--- src/rtl/zero_run_monitor.sv ---
// zero_run_monitor
//
// Registered zero-word monitor for datapath taps. For each word accepted on
// in_valid it reports, one cycle later, whether the word was nonzero, the
// length of the current run of consecutive all-zero words, and a saturating
// total of zero words. A sticky alarm rises when the run reaches RUN_THRESH.
//
// Optional feature macro: ZERO_RUN_LZC_EN
//   When defined, adds the lead_zeros output (leading-zero count of the last
//   accepted word; WIDTH for an all-zero word).
//
// Parameters:
//   WIDTH      - data word width (>= 1)
//   CNT_W      - width of run_len / zero_count (>= 1)
//   RUN_THRESH - zero-run length that sets run_alarm (1 .. 2^CNT_W-1)
//
// Ports:
//   clk        - clock, rising edge
//   rst_n      - asynchronous active-low reset
//   in_valid   - data_in is valid this cycle
//   data_in    - word under test
//   clear      - synchronous clear of run_alarm, run_len, zero_count
//   out_valid  - outputs reflect a word accepted in the previous cycle
//   is_nonzero - OR-reduction of the last accepted word
//   run_len    - consecutive zero words, saturating
//   zero_count - total zero words since reset/clear, saturating
//   run_alarm  - sticky; set when run_len reaches RUN_THRESH
//   lead_zeros - leading zeros of last accepted word (ZERO_RUN_LZC_EN only)
module zero_run_monitor #(
    parameter int WIDTH      = 8,
    parameter int CNT_W      = 8,
    parameter int RUN_THRESH = 4
) (
    input  logic                           clk,
    input  logic                           rst_n,
    input  logic                           in_valid,
    input  logic [WIDTH-1:0]               data_in,
    input  logic                           clear,
    output logic                           out_valid,
    output logic                           is_nonzero,
    output logic [CNT_W-1:0]               run_len,
    output logic [CNT_W-1:0]               zero_count,
`ifdef ZERO_RUN_LZC_EN
    output logic [$clog2(WIDTH+1)-1:0]     lead_zeros,
`endif
    output logic                           run_alarm
);

    localparam logic [CNT_W-1:0] THRESH = CNT_W'(RUN_THRESH);

    // Increment that sticks at all-ones instead of wrapping.
    function automatic logic [CNT_W-1:0] sat_inc(input logic [CNT_W-1:0] v);
        return (&v) ? v : v + CNT_W'(1);
    endfunction

`ifdef ZERO_RUN_LZC_EN
    localparam int LZ_W = $clog2(WIDTH + 1);

    // Scanning upward lets the highest set bit overwrite lower ones.
    function automatic logic [LZ_W-1:0] lzc(input logic [WIDTH-1:0] w);
        logic [LZ_W-1:0] n;
        n = LZ_W'(WIDTH);
        for (int i = 0; i < WIDTH; i++) begin
            if (w[i]) n = LZ_W'(WIDTH - 1 - i);
        end
        return n;
    endfunction

    logic [LZ_W-1:0] lz_next;
`endif

    logic             word_zero;
    logic [CNT_W-1:0] run_base, tot_base;
    logic [CNT_W-1:0] run_next, tot_next;
    logic             alarm_next;
    logic             nz_next;

    assign word_zero = ~|data_in;

    always_comb begin
        // A clear restarts both counters before the current word is counted.
        run_base   = clear ? '0 : run_len;
        tot_base   = clear ? '0 : zero_count;
        run_next   = run_base;
        tot_next   = tot_base;
        nz_next    = is_nonzero;
        alarm_next = clear ? 1'b0 : run_alarm;
`ifdef ZERO_RUN_LZC_EN
        lz_next    = lead_zeros;
`endif
        if (in_valid) begin
            nz_next = ~word_zero;
`ifdef ZERO_RUN_LZC_EN
            lz_next = lzc(data_in);
`endif
            if (word_zero) begin
                run_next = sat_inc(run_base);
                tot_next = sat_inc(tot_base);
                // Clear wins over an alarm the restarted run would trigger.
                if (!clear && run_next == THRESH) alarm_next = 1'b1;
            end else begin
                run_next = '0;
            end
        end
    end

    always_ff @(posedge clk or negedge rst_n) begin
        if (!rst_n) begin
            out_valid  <= 1'b0;
            is_nonzero <= 1'b0;
            run_len    <= '0;
            zero_count <= '0;
            run_alarm  <= 1'b0;
`ifdef ZERO_RUN_LZC_EN
            lead_zeros <= '0;
`endif
        end else begin
            out_valid  <= in_valid;
            is_nonzero <= nz_next;
            run_len    <= run_next;
            zero_count <= tot_next;
            run_alarm  <= alarm_next;
`ifdef ZERO_RUN_LZC_EN
            lead_zeros <= lz_next;
`endif
        end
    end

endmodule

--- config.mk ---
export PLATFORM = asap7
export DESIGN_NAME = zero_run_monitor
export DESIGN_NICKNAME = d
export VERILOG_FILES = /design/src/rtl/zero_run_monitor.sv
export SDC_FILE = /design/constraint.sdc
export NUM_CORES = 1
export LEC_CHECK = 0
export BUFFER_PORTS_ARGS = -buffer_cell BUFx2_ASAP7_75t_R
export CORE_AREA = 1.2 1.2 6.5 8
export CORNER = TC
export CTS_CLUSTER_SIZE = 20
export DETAILED_ROUTE_END_ITERATION = 8
export DIE_AREA = 0 0 7.7 9.2
export PLACE_DENSITY = 0.74
export SYNTH_ARGS = -nofsm -noshare
export SYNTH_HDL_FRONTEND = slang
export SYNTH_SLANG_ARGS = --single-unit
--- constraint.sdc ---
# times in ps, capacitances in fF
create_clock -name clk -period 520 [get_ports clk]
set_clock_uncertainty 5 [all_clocks]
set_input_delay 52 -clock clk [delete_from_list [all_inputs] [get_ports clk]]
set_output_delay 52 -clock clk [all_outputs]
set_load 1 [all_outputs]
---- Word level (Yosys, flattened, before mapping) ----
Cells that the tools add are included.
storage, ports and cells
  flip-flop bits (word level) ............. 19
  output and inout bits ................... 19
  word-level logic and storage cells ...... 25
operators by class
  add/sub/neg operators ................... 2
  equality and inequality tests ........... 1
  mux-type cells .......................... 12
  reduce and logical (&&, ||, !) cells .... 5
operator list
  operator                                              count
  2-to-1 mux 8 bit                                      8
  adder 8 x 1 -> 8 bit (second input constant)          2
  AND reduction 8 bit                                   2
  equality test 8 x 3 -> 1 bit (second input constant)  1
  OR reduction 8 bit                                    1
  2-to-1 mux 1 bit                                      4
  logical AND 1 bit                                     1
  logical NOT 1 bit                                     1

---- Longest topological paths before layout ----
Gate-level depths: netlist (run 1).
  depth in word-level cells ............... 8
  mapped depth ............................ 6
  mapped depth without buffers ............ 5

---- Least setup slack after synthesis (run 1) ----
Ideal clock, no wire load.
  path type ............................... register to register
  start ................................... register run_len[0]
  end ..................................... register run_alarm
  data arrival time ....................... 240.8 ps
  data required time ...................... 486.7 ps
  path slack .............................. 245.9 ps
  cell stages (with the launch flop) ...... 6
  path buffers ............................ 0
  period minus slack after synthesis ...... 274.1 ps
  path through ............................ DFFASRHQNx1 > OR4x1 > OR4x2 > OA21x2 > AO21x1 > OAI22x1
between the ends
  cells in the longest elaborated chain, start to end .. 8
ends and longest elaborated chain
  item                                                         RTL line  source
  from (decl)                                                  41        output logic [CNT_W-1:0] run_len,
  from (signal assigned)                                       120       run_len <= run_next;
  2-to-1 mux 8 bit (*)                                         82        run_base = clear ? '0 : run_len;
  adder 8 x 1 -> 8 bit or AND reduction 8 bit (tied branches)  53        return (&v) ? v : v + CNT_W'(1);
  2-to-1 mux 8 bit (*)                                         53
  equality test 8 x 3 -> 1 bit (*)                             100       if (!clear && run_next == THRESH) alarm_next = 1'b1;
  logical AND 1 bit (*)                                        100
  2-to-1 mux 1 bit (*)                                         100
  2-to-1 mux 1 bit (*)                                         96        if (word_zero) begin
  2-to-1 mux 1 bit (*)                                         91        if (in_valid) begin
  via alarm_next                                               75        logic alarm_next;
  to (signal assigned)                                         122       run_alarm <= alarm_next;
  to (decl)                                                    46        output logic run_alarm
Mark *: on every way through the listed nets, which the timed path passes. The rest lies on a longest branch.
A chain may end at the register's enable or synchronous reset.

---- Final worst setup path (run 1) ----
  start ................................... register run_len[1]
  end ..................................... register run_alarm
The elaborated chain is that of the path after synthesis.

==> impl_metrics.tcl, run 1 <==
set metrics [dict create \
    outcome "finished clean" \
    grt_pass1_vias 1288 \
    areaGrowthSynthToFinish_pct 26.5 \
    synth.top_cells.by_area "DFFASRHQNx1 (43%), OAI21x1 (6.3%), INVx1 (6.0%)" \
    end_kind "register" \
    yosysUniqueCellTypes 25 \
    vdd_drop_max_v 0.00118 \
    hold_buffers 0 \
    cts_setup_buffers 0 \
    setup_viol 0 \
    fin_crit_sh_pct 56.0 \
    yosys.area.top_type "DFFASRHQNx1" \
    path_max_fanout 8 \
    grt_max_degree 23 \
    multi_input_area_sq_um 7.99 \
    drt-m2-wl_um 112 \
    required_ps 545 \
    root_buffer "BUFx2" \
    drive_gt1_share_pct 33.3 \
    first_pass_iters 2 \
    power.leakage_uw 0.0162 \
    netlist_area_sq_um 16.6 \
    clk_latency_ps 47 \
    numCtsBuffers 3 \
    wirelength_um 332 \
    clk_pin_slew_worst_paths_ps 35 \
    dieWidth_um 7.70 \
    finalSetupTns_ps 0 \
    power_frac_comb_pct 10.0 \
    switchingPower_uw 17.9 \
    hold_viol 0 \
    dp_hpwl_um 259 \
    synth_ff_type "DFFASRHQNx1" \
    syn_inst 124 \
    synth_most_common_cell "INVx1" \
    seq_area_sq_um 7.20 \
    die-area_sq_um 70.8 \
    internal_power_uw 40.0 \
    p_per_area_nw_per_um2 2760 \
    portBuffers 30 \
    drc 0 \
    dr_total_vias 1326 \
    p_seq_share_pct 42.1 \
    rows 24 \
    finalCriticalPeriod_ps 291 \
    layout.nets 184 \
    place_congestion 0.482 \
    grt_overflow 0 \
    ys_warn_count 1 \
    synthArstFlopShare_pct 100 \
    ctsResizeCount 0 \
    htreeDepth 1 \
    avgSynthCellArea_sq_um 0.134 \
    cts.sinks 19 \
    vias_per_cell 6.05 \
    wl_per_cell_um 1.52 \
    m3_length_um 166 \
    m4_length_um 39 \
    yosys-top-cells-count "INVx1 (23), DFFASRHQNx1 (19), OAI21x1 (9)" \
    ys_seq_elements 19 \
    pwr-share-clk_pct 47.9 \
    drt-initial-drc-count 27 \
    crit_path_start_kind "register" \
    ios 31 \
    core_sq_um 33.9 \
    antenna_cells 0 \
    cts_buffer_depth 2 \
    fmax_mhz 3440 \
    grt.total_usage_pct 6.17 \
    yosys.area.top_type_share_pct 43.3 \
    fillers 202 \
    drv_slew 0 \
    hp-class "in2reg" \
    criticalPathCategory "reg2reg" \
    die_h_um 9.20 \
    antenna_left 0 \
    switching_share_pct 30.9 \
    ys_seq_area_share_pct 43.3 \
    cp.arrival_ps 316 \
    cts_tree "built" \
    grt_pass1_wl_um 578 \
    maxSlewHeadroom_pct 62.4 \
    rsz0062_at_grt "false" \
    drv_cap 0 \
    tightest_slew_ps 120 \
    start_util_pct 49.0 \
    finalCoreUtilization_pct 62.0 \
]
path summary, 6_finish.rpt:
| kind | start | end | slack, ps | depth (start not counted) |
|---|---|---|---|---|
| worst max register to register | run_len[1]$_DFF_PN0_ | run_alarm$_DFF_PN0_ | 229 | 5 |
| worst min register to register | run_alarm$_DFF_PN0_ | run_alarm$_DFF_PN0_ | 49 | 1 |
| worst min-delay path | in_valid | out_valid$_DFF_PN0_ | 3 | 1 |
| worst max-delay path | run_len[1]$_DFF_PN0_ | run_alarm$_DFF_PN0_ | 229 | 5 |
| max in group asynchronous | rst_n | is_nonzero$_DFFE_PN0P_ | 481 | 1 |
| min in group asynchronous | rst_n | zero_count[3]$_DFF_PN0_ | 3 | 1 |
registers in the layout (all words and copies together) (netlist names):
signal,count
run_alarm,1
run_len,8
out_valid,1
zero_count,8
is_nonzero,1
placed cells by master, fill, tap and decap left out:
cell,n
OAI21x1,9
AO21x1,7
AND3x2,1
AND3x1,2
BUFx2,33
BUFx10,1
NOR2x1,5
OR5x1,5
DFFASRHQNx1,19
OR3x2,1
OR4x2,1
NAND3x1,1
OR2x2,8
AO32x1,2
OA21x2,4
AND4x1,2
AND2x2,4
INVx1,23
OR3x1,6
OAI22x1,3
NAND2x1,1
AOI21x1,3
OR4x1,7
XNOR2x2,4
TIEHIx1,19
layer usage:
| metal | up-vias | GRT usage (%) | share of wire (%) |
|---|---|---|---|
| M1 | 498 | - | - |
| M2 | 715 | 12.9 | 34 |
| M3 | 94 | 12.3 | 50 |
| M4 | 19 | 2.64 | 12 |
| M5 | 0 | 2.09 | 3.6 |
| M6 | 0 | 0 | 0 |
| M7 | - | 0 | 0 |
area by class of cell:
| class | count | area share (%) |
|---|---|---|
| Inverter | 23 | 4.78 |
| Sequential cell | 19 | 34.2 |
| Tap cell | 48 | 6.65 |
| Multi-Input combinational cell | 76 | 38.0 |
| Tie cell | 19 | 3.95 |
| Timing Repair Buffer | 30 | 10.4 |
| Clock buffer | 4 | 2.01 |
stage by stage:
stage / hold slack, ps / area [sq um] / worst slack, ps / std cells / power (uW)
after global placement: 50.9 / 20.6 / 197 / 215 / 31.1
final: 3.38 / 21.0 / 229 / 219 / 58.0
after global routing: 0.726 / 21.0 / 220 / 219 / 60.1
after detailed placement: 51.1 / 20.6 / 194 / 215 / 31.1
after floorplan: 25.8 / 17.4 / 246 / 142 / 28.4
after CTS: 2.39 / 21.0 / 231 / 219 / 58.4
kinds of logic (layout without fill, tap and decap cells):
kind of cell / count (synthesis) / after routing / synth area share, %
other: 1 / 19 / 0.263
AOI/OAI and AO/OA: 28 / 28 / 18.6
buffers and inverters: 28 / 57 / 8.41
xor gates and xnor gates: 4 / 4 / 3.86
DFF: 19 / 19 / 43.3
and+or+nand+nor: 44 / 44 / 25.6
critical path: stages (launching register included):
cell	delay, ps
DFFASRHQNx1	91
OR4x1	50
OR4x2	59
OA21x2	24
AO21x1	27
OAI22x1	16
power groups by stage:
| stage | sequential, uW | clock (uW) | combinational, uW |
|---|---|---|---|
| after global placement | 25.3 | 0 | 5.73 |
| after floorplan | 25.3 | 0 | 3.06 |
| after global routing | 24.4 | 29.4 | 6.29 |
| final | 24.4 | 27.7 | 5.81 |
| after detailed placement | 25.3 | 0 | 5.81 |
| after CTS | 24.4 | 28.2 | 5.81 |
(Power assumes the default switching activity.)
==> run 2: changes to the inputs <==
==> config.mk (replaced) <==
export PLATFORM = asap7
export DESIGN_NAME = zero_run_monitor
export DESIGN_NICKNAME = d
export VERILOG_FILES = /design/src/rtl/zero_run_monitor.sv
export SDC_FILE = /design/constraint.sdc
export NUM_CORES = 1
export LEC_CHECK = 0
export ABC_AREA = 1
export BUFFER_PORTS_ARGS = -buffer_cell BUFx2_ASAP7_75t_R
export CORE_AREA = 1.2 1.2 7.1 8.8
export CORNER = TC
export CTS_CLUSTER_SIZE = 20
export DETAILED_ROUTE_END_ITERATION = 8
export DIE_AREA = 0 0 8.3 10
export PLACE_DENSITY = 0.73
export SYNTH_ARGS = -nofsm -noshare
export SYNTH_HDL_FRONTEND = slang
export SYNTH_SLANG_ARGS = --single-unit
==> constraint.sdc (replaced) <==
# times in ps, capacitances in fF
create_clock -name clk -period 305 [get_ports clk]
set_clock_uncertainty 5 [all_clocks]
set_input_delay 30.5 -clock clk [delete_from_list [all_inputs] [get_ports clk]]
set_output_delay 30.5 -clock clk [all_outputs]
set_load 1 [all_outputs]
==> impl_metrics.tcl, run 2 <==
set metrics [dict create \
    outcome "finished clean" \
    drv_cap 0 \
    synth_simple_gate_area_share_pct 35.9 \
    grt_busiest_layer "M3" \
    power.leakage_uw 0.0193 \
    areaGrowthSynthToFinish_pct 22.9 \
    synthArstFlopShare_pct 100 \
    switchingPower_uw 33.9 \
    yosys.area_share.adder_pct 0 \
    fin_crit_sh_pct 84.4 \
    synth_ff_type "DFFASRHQNx1" \
    drc 0 \
    grt_pass1_vias 1540 \
    ys_seq_area_share_pct 34.4 \
    ctsResizeCount 0 \
    cp.arrival_ps 283 \
    use_m4_pct 2.27 \
    pwr-share-clk_pct 46.2 \
    die-area_sq_um 83.0 \
    clk_pin_slew_worst_paths_ps 33 \
    required_ps 331 \
    grt_overflow 0 \
    ios 31 \
    first_pass_iters 3 \
    cts_buffer_depth 2 \
    dp_hpwl_um 324 \
    portBuffers 30 \
    p_seq_share_pct 40.1 \
    p_per_area_nw_per_um2 4020 \
    dr_total_vias 1478 \
    wl_per_cell_um 1.43 \
    top_regs "run_len (8), zero_count (8)" \
    fillers 231 \
    core_sq_um 42.5 \
    place_worst_setup_slack_ps 27.8 \
    fin_area_sq_um 25.8 \
    netlist_area_sq_um 21.0 \
    drv_slew 0 \
    grt_pass1_wl_um 667 \
    fmax_mhz 3890 \
    grt_max_degree 13 \
    rsz0062_at_grt "false" \
    antenna_left 0 \
    ys_warn_count 1 \
    finalCoreUtilization_pct 60.6 \
    dpl_cell_area_sq_um 25.0 \
    crit_path_cell_trace "NOR3x1 -> NAND2x2 -> NOR2x2 -> AO21x1 -> AND2x2 -> OAI22x1" \
    power_frac_comb_pct 13.7 \
    synth_compound_area_share_pct 17.6 \
    avgSynthCellArea_sq_um 0.131 \
    path_max_fanout 5 \
    use_m3_pct 14.3 \
    cts_tree "built" \
    grt.total_usage_pct 6.21 \
    hold_viol 0 \
    cp_num_buf_inv 0 \
    die_h_um 10 \
    yosys.area.top_type_share_pct 34.4 \
    internal_power_uw 69.7 \
    cp_top_family "simple AND/OR/NAND/NOR gates" \
    ys_seq_elements 19 \
    wirelength_um 384 \
    syn_inst 160 \
    finalCriticalPeriod_ps 257 \
    clk_latency_ps 48 \
    layout.cells.most_common "BUFx2" \
    grtUsagem2_pct 11.4 \
    numCtsBuffers 3 \
    power_uw 104 \
    yosysUniqueCellTypes 30 \
    yosys.area.top_type "DFFASRHQNx1" \
    slowest_delay_ps 81 \
    synth.top_cells.by_area "DFFASRHQNx1 (34%), NOR2x1 (10%), INVx1 (6.1%)" \
    start_util_pct 49.3 \
    vdd_drop_max_v 0.00213 \
    switching_share_pct 32.7 \
    cts.sinks 19 \
    maxSlewHeadroom_pct 78.1 \
    cpMaxStageDelayCell "DFFASRHQNx1" \
    end_kind "register" \
    drt-initial-drc-count 35 \
    criticalPathCategory "reg2reg" \
    synth_comb_area_leader "simple AND/OR/NAND/NOR gates" \
    yosys.area_share.xor_xnor_pct 2.29 \
    antenna_cells 0 \
    vias_per_cell 5.51 \
    root_buffer "BUFx2" \
    setup_ws_ps 47.7 \
    dieWidth_um 8.30 \
    yosys-top-cells-count "INVx1 (29), NOR2x1 (25), DFFASRHQNx1 (19)" \
    tightest_slew_ps 70.0 \
    hp-class "in2async" \
    place_congestion 0.479 \
    drive_gt1_share_pct 32.2 \
    crit_path_start_kind "register" \
    layout.nets 227 \
    rows 27 \
    htreeDepth 1 \
    synth_most_common_cell "INVx1" \
    setup_viol 0 \
    finalSetupTns_ps 0 \
    final_cell_mix "BUFx2 (37), INVx1 (29), NOR2x1 (25)" \
]
[run 2: final cells by class]
class | count | area (sq um) | share of cell area (%)
sequential | 19 | 7.20 | 28.0
inverter | 32 | 1.47 | 5.72
tie | 19 | 0.831 | 3.23
tap | 54 | 1.57 | 6.11
timing repair buffer | 35 | 2.57 | 9.96
clock buffer | 4 | 0.423 | 1.64
multi-input combinational | 105 | 11.7 | 45.4
[run 2: power groups by stage]
stage | registers (uW) | logic (uW) | clock network [uW]
3_3_place_gp | 43.2 | 13.1 | 0
6_report | 41.6 | 14.2 | 47.9
5_1_grt | 41.6 | 15.2 | 50.3
3_5_place_dp | 43.2 | 13.4 | 0
4_1_cts | 41.6 | 14.2 | 48.5
2_1_floorplan | 43.2 | 9.62 | 0
[run 2: what timing repair did]
item,in CTS,in global routing
hold endpoints to repair,20,0
setup endpoints to repair,0,0
setup buffers,0,0
hold buffers,4,0
[run 2: final timing paths]
kind	start	end	slack (ps)	depth (start not counted)
max	run_len[0]$_DFF_PN0_	run_len[3]$_DFF_PN0_	48	6
min	rst_n	zero_count[7]$_DFF_PN0_	3	3
max reg2reg	run_len[0]$_DFF_PN0_	run_len[3]$_DFF_PN0_	48	6
min reg2reg	run_alarm$_DFF_PN0_	run_alarm$_DFF_PN0_	66	3
max in group asynchronous	rst_n	run_alarm$_DFF_PN0_	231	4
min in group clk	in_valid	out_valid$_DFF_PN0_	5	2
[run 2: cell families after synthesis]
logic type                after synthesis
other                                   1
DFF                                    19
buffers and inverters                  35
xor gates and xnor gates                3
AOI/OAI and AO/OA                      32
and+or+nand+nor                        70
[run 2: routing by layer]
layer,wire length (um),part of all wire (%),vias to the layer above
M1,-,-,589
M2,125,33,810
M3,216,56,62
M4,33,8.6,17
M5,10,2.6,0
M6,0,0,0
M7,0,0,-
[run 2: stage by stage]
step | hold WS (ps) | cells
after global routing | 2.64 | 268
final | 2.58 | 268
after floorplan | 4.34 | 178
after detailed placement | 41.0 | 260
after CTS | 3.04 | 268
after global placement | 40.5 | 260
[run 2: worst reg2reg max path: cells and delay by family (launching register included)]
family             cells  stage delay, ps
AOI/OAI and AO/OA      2              42
DFF                    1              81
and+or+nand+nor        4             114
==> run 3: changes to the inputs <==
==> constraint.sdc (replaced) <==
# times in ps, capacitances in fF
create_clock -name clk -period 240 [get_ports clk]
set_clock_uncertainty 5 [all_clocks]
set_input_delay 24 -clock clk [delete_from_list [all_inputs] [get_ports clk]]
set_output_delay 24 -clock clk [all_outputs]
set_load 1 [all_outputs]
==> impl_metrics.tcl, run 3 (same netlist as run 2, synthesis figures left out) <==
set metrics [dict create \
    layout.cells.most_common "BUFx2" \
    required_ps 265 \
    portBuffers 30 \
    rr_endpoint "zero_count[3]$_DFF_PN0_" \
    power.leakage_uw 0.0244 \
    reg2reg_slack_ps 2 \
    grt_busiest_layer "M3" \
    slowest_delay_ps 76 \
    top_regs "run_len (8), zero_count (8)" \
    wl_per_cell_um 1.41 \
    dr_total_vias 1576 \
    ios 31 \
    place_congestion 0.516 \
    areaGrowthSynthToFinish_pct 35.3 \
    cpMaxStageDelayCell "DFFASRHQNx1" \
    hp-class "in2async" \
    worstRegToRegCells 8 \
    drc 0 \
    antenna_left 0 \
    cts_tree "built" \
    clk_pin_slew_worst_paths_ps 34 \
    rows 27 \
    core_sq_um 42.5 \
    wirelength_um 412 \
    tightest_slew_ps 90.8 \
    maxSlewHeadroom_pct 71.6 \
    finalSetupTns_ps 0 \
    cp_num_buf_inv 0 \
    dieWidth_um 8.30 \
    cts.sinks 19 \
    dp_hpwl_um 352 \
    antenna_cells 0 \
    crit_path_cell_trace "NOR2x2 -> AND2x4 -> NAND2x2 -> OAI21x1 -> NOR2x1 -> NAND2x1 -> OAI21x1 -> NAND2x2" \
    fin_crit_sh_pct 99.2 \
    cp.arrival_ps 264 \
    grtUsagem2_pct 12.2 \
    use_m4_pct 2.11 \
    drive_gt1_share_pct 41.0 \
    htreeDepth 1 \
    cts_buffer_depth 2 \
    finalNonFillerCells 293 \
    timing.rr.start "zero_count[6]$_DFF_PN0_" \
    p_per_area_nw_per_um2 4220 \
    setup_viol 0 \
    use_m3_pct 15.2 \
    die-area_sq_um 83.0 \
    drv_cap 0 \
    first_pass_iters 2 \
    crit_path_start_kind "register" \
    grt.total_usage_pct 6.55 \
    hold_viol 0 \
    drv_slew 0 \
    drt-initial-drc-count 20 \
    whs_ps 6.41 \
    fmax_mhz 4200 \
    cp_top_family "simple AND/OR/NAND/NOR gates" \
    vdd_drop_max_v 0.00248 \
    clk_latency_ps 46 \
    start_util_pct 49.3 \
    grt_pass1_wl_um 697 \
    die_h_um 10 \
    end_kind "register" \
    root_buffer "BUFx2" \
    grt_overflow 0 \
    vias_per_cell 5.38 \
    fillers 231 \
    finalCriticalPeriod_ps 238 \
    path_max_fanout 3 \
    rsz0062_at_grt "true" \
    grt_pass1_vias 1657 \
    final_cell_mix "BUFx2 (38), INVx1 (28), NOR2x1 (24), BUFx3 (24)" \
    place_inst 284 \
    numCtsBuffers 3 \
    grt_max_degree 20 \
    criticalPathCategory "reg2reg" \
    outcome "finished clean" \
    layout.nets 252 \
]
run 3: final cells by class:
| type | instances | area (sq um) | share of cell area [%] |
|---|---|---|---|
| multi-input cells | 105 | 12.1 | 42.7 |
| flip-flops and latches | 19 | 7.20 | 25.4 |
| repair buffers | 60 | 4.87 | 17.2 |
| well taps | 54 | 1.57 | 5.55 |
| inverters | 32 | 1.49 | 5.24 |
| tie cells | 19 | 0.831 | 2.93 |
| clock buffers | 4 | 0.292 | 1.03 |
run 3: report_power, final:
group	leakage (uW)	total, uW	internal, uW	switching, uW
registers	0.00277	52.9	52.8	0.113
clock network	0.000273	46.2	17.0	29.1
logic	0.0213	20.5	7.32	13.1
run 3: per-layer routing:
metal	up-vias	wire length, um
M7	-	0
M6	0	0
M5	0	10
M4	18	32
M3	66	232
M2	853	137
M1	639	-
run 3: worst max-delay path by stage:
| stage | startpoint | end | slack, ps | cells after the start |
|---|---|---|---|---|
| final | zero_count[6]$_DFF_PN0_ | zero_count[3]$_DFF_PN0_ | 2 | 8 |
| after global routing | zero_count[7]$_DFF_PN0_ | zero_count[3]$_DFF_PN0_ | -9 | 8 |
| after CTS | zero_count[6]$_DFF_PN0_ | zero_count[3]$_DFF_PN0_ | 2 | 8 |
| after detailed placement | clear | zero_count[3]$_DFF_PN0_ | -8 | 10 |
| after global placement | run_len[0]$_DFF_PN0_ | run_alarm$_DFF_PN0_ | 4 | 8 |
| after floorplan | run_len[0]$_DFF_PN0_ | run_len[3]$_DFF_PN0_ | 1 | 6 |
run 3: what timing repair did:
item | CTS | global route
gates resized for setup | 0 | 6
setup buffers | 0 | 1
hold buffers | 4 | 0
endpoints found under the hold margin | 20 | 0
setup endpoints to repair | 0 | 6
run 3: stage by stage:
stage / setup slack (ps) / utilization [%] / total power (uW) / cell area, sq um
2_1_floorplan: 1.23 / - / 67.1 / 21.8
5_1_grt: -8.64 / 66.7 / 124 / 28.4
3_5_place_dp: -8.05 / 64.1 / 74.2 / 27.3
6_report: 1.83 / 66.7 / 120 / 28.4
3_3_place_gp: 4.26 / 64.1 / 73.8 / 27.3
4_1_cts: 1.73 / 65.5 / 120 / 27.8
run 3: worst reg2reg max path: stages, from the launching register on:
cell         delay, ps
DFFASRHQNx1         76
NOR2x2              17
AND2x4              23
NAND2x2             10
OAI21x1             21
NOR2x1              22
NAND2x1             18
OAI21x1             16
NAND2x2             15
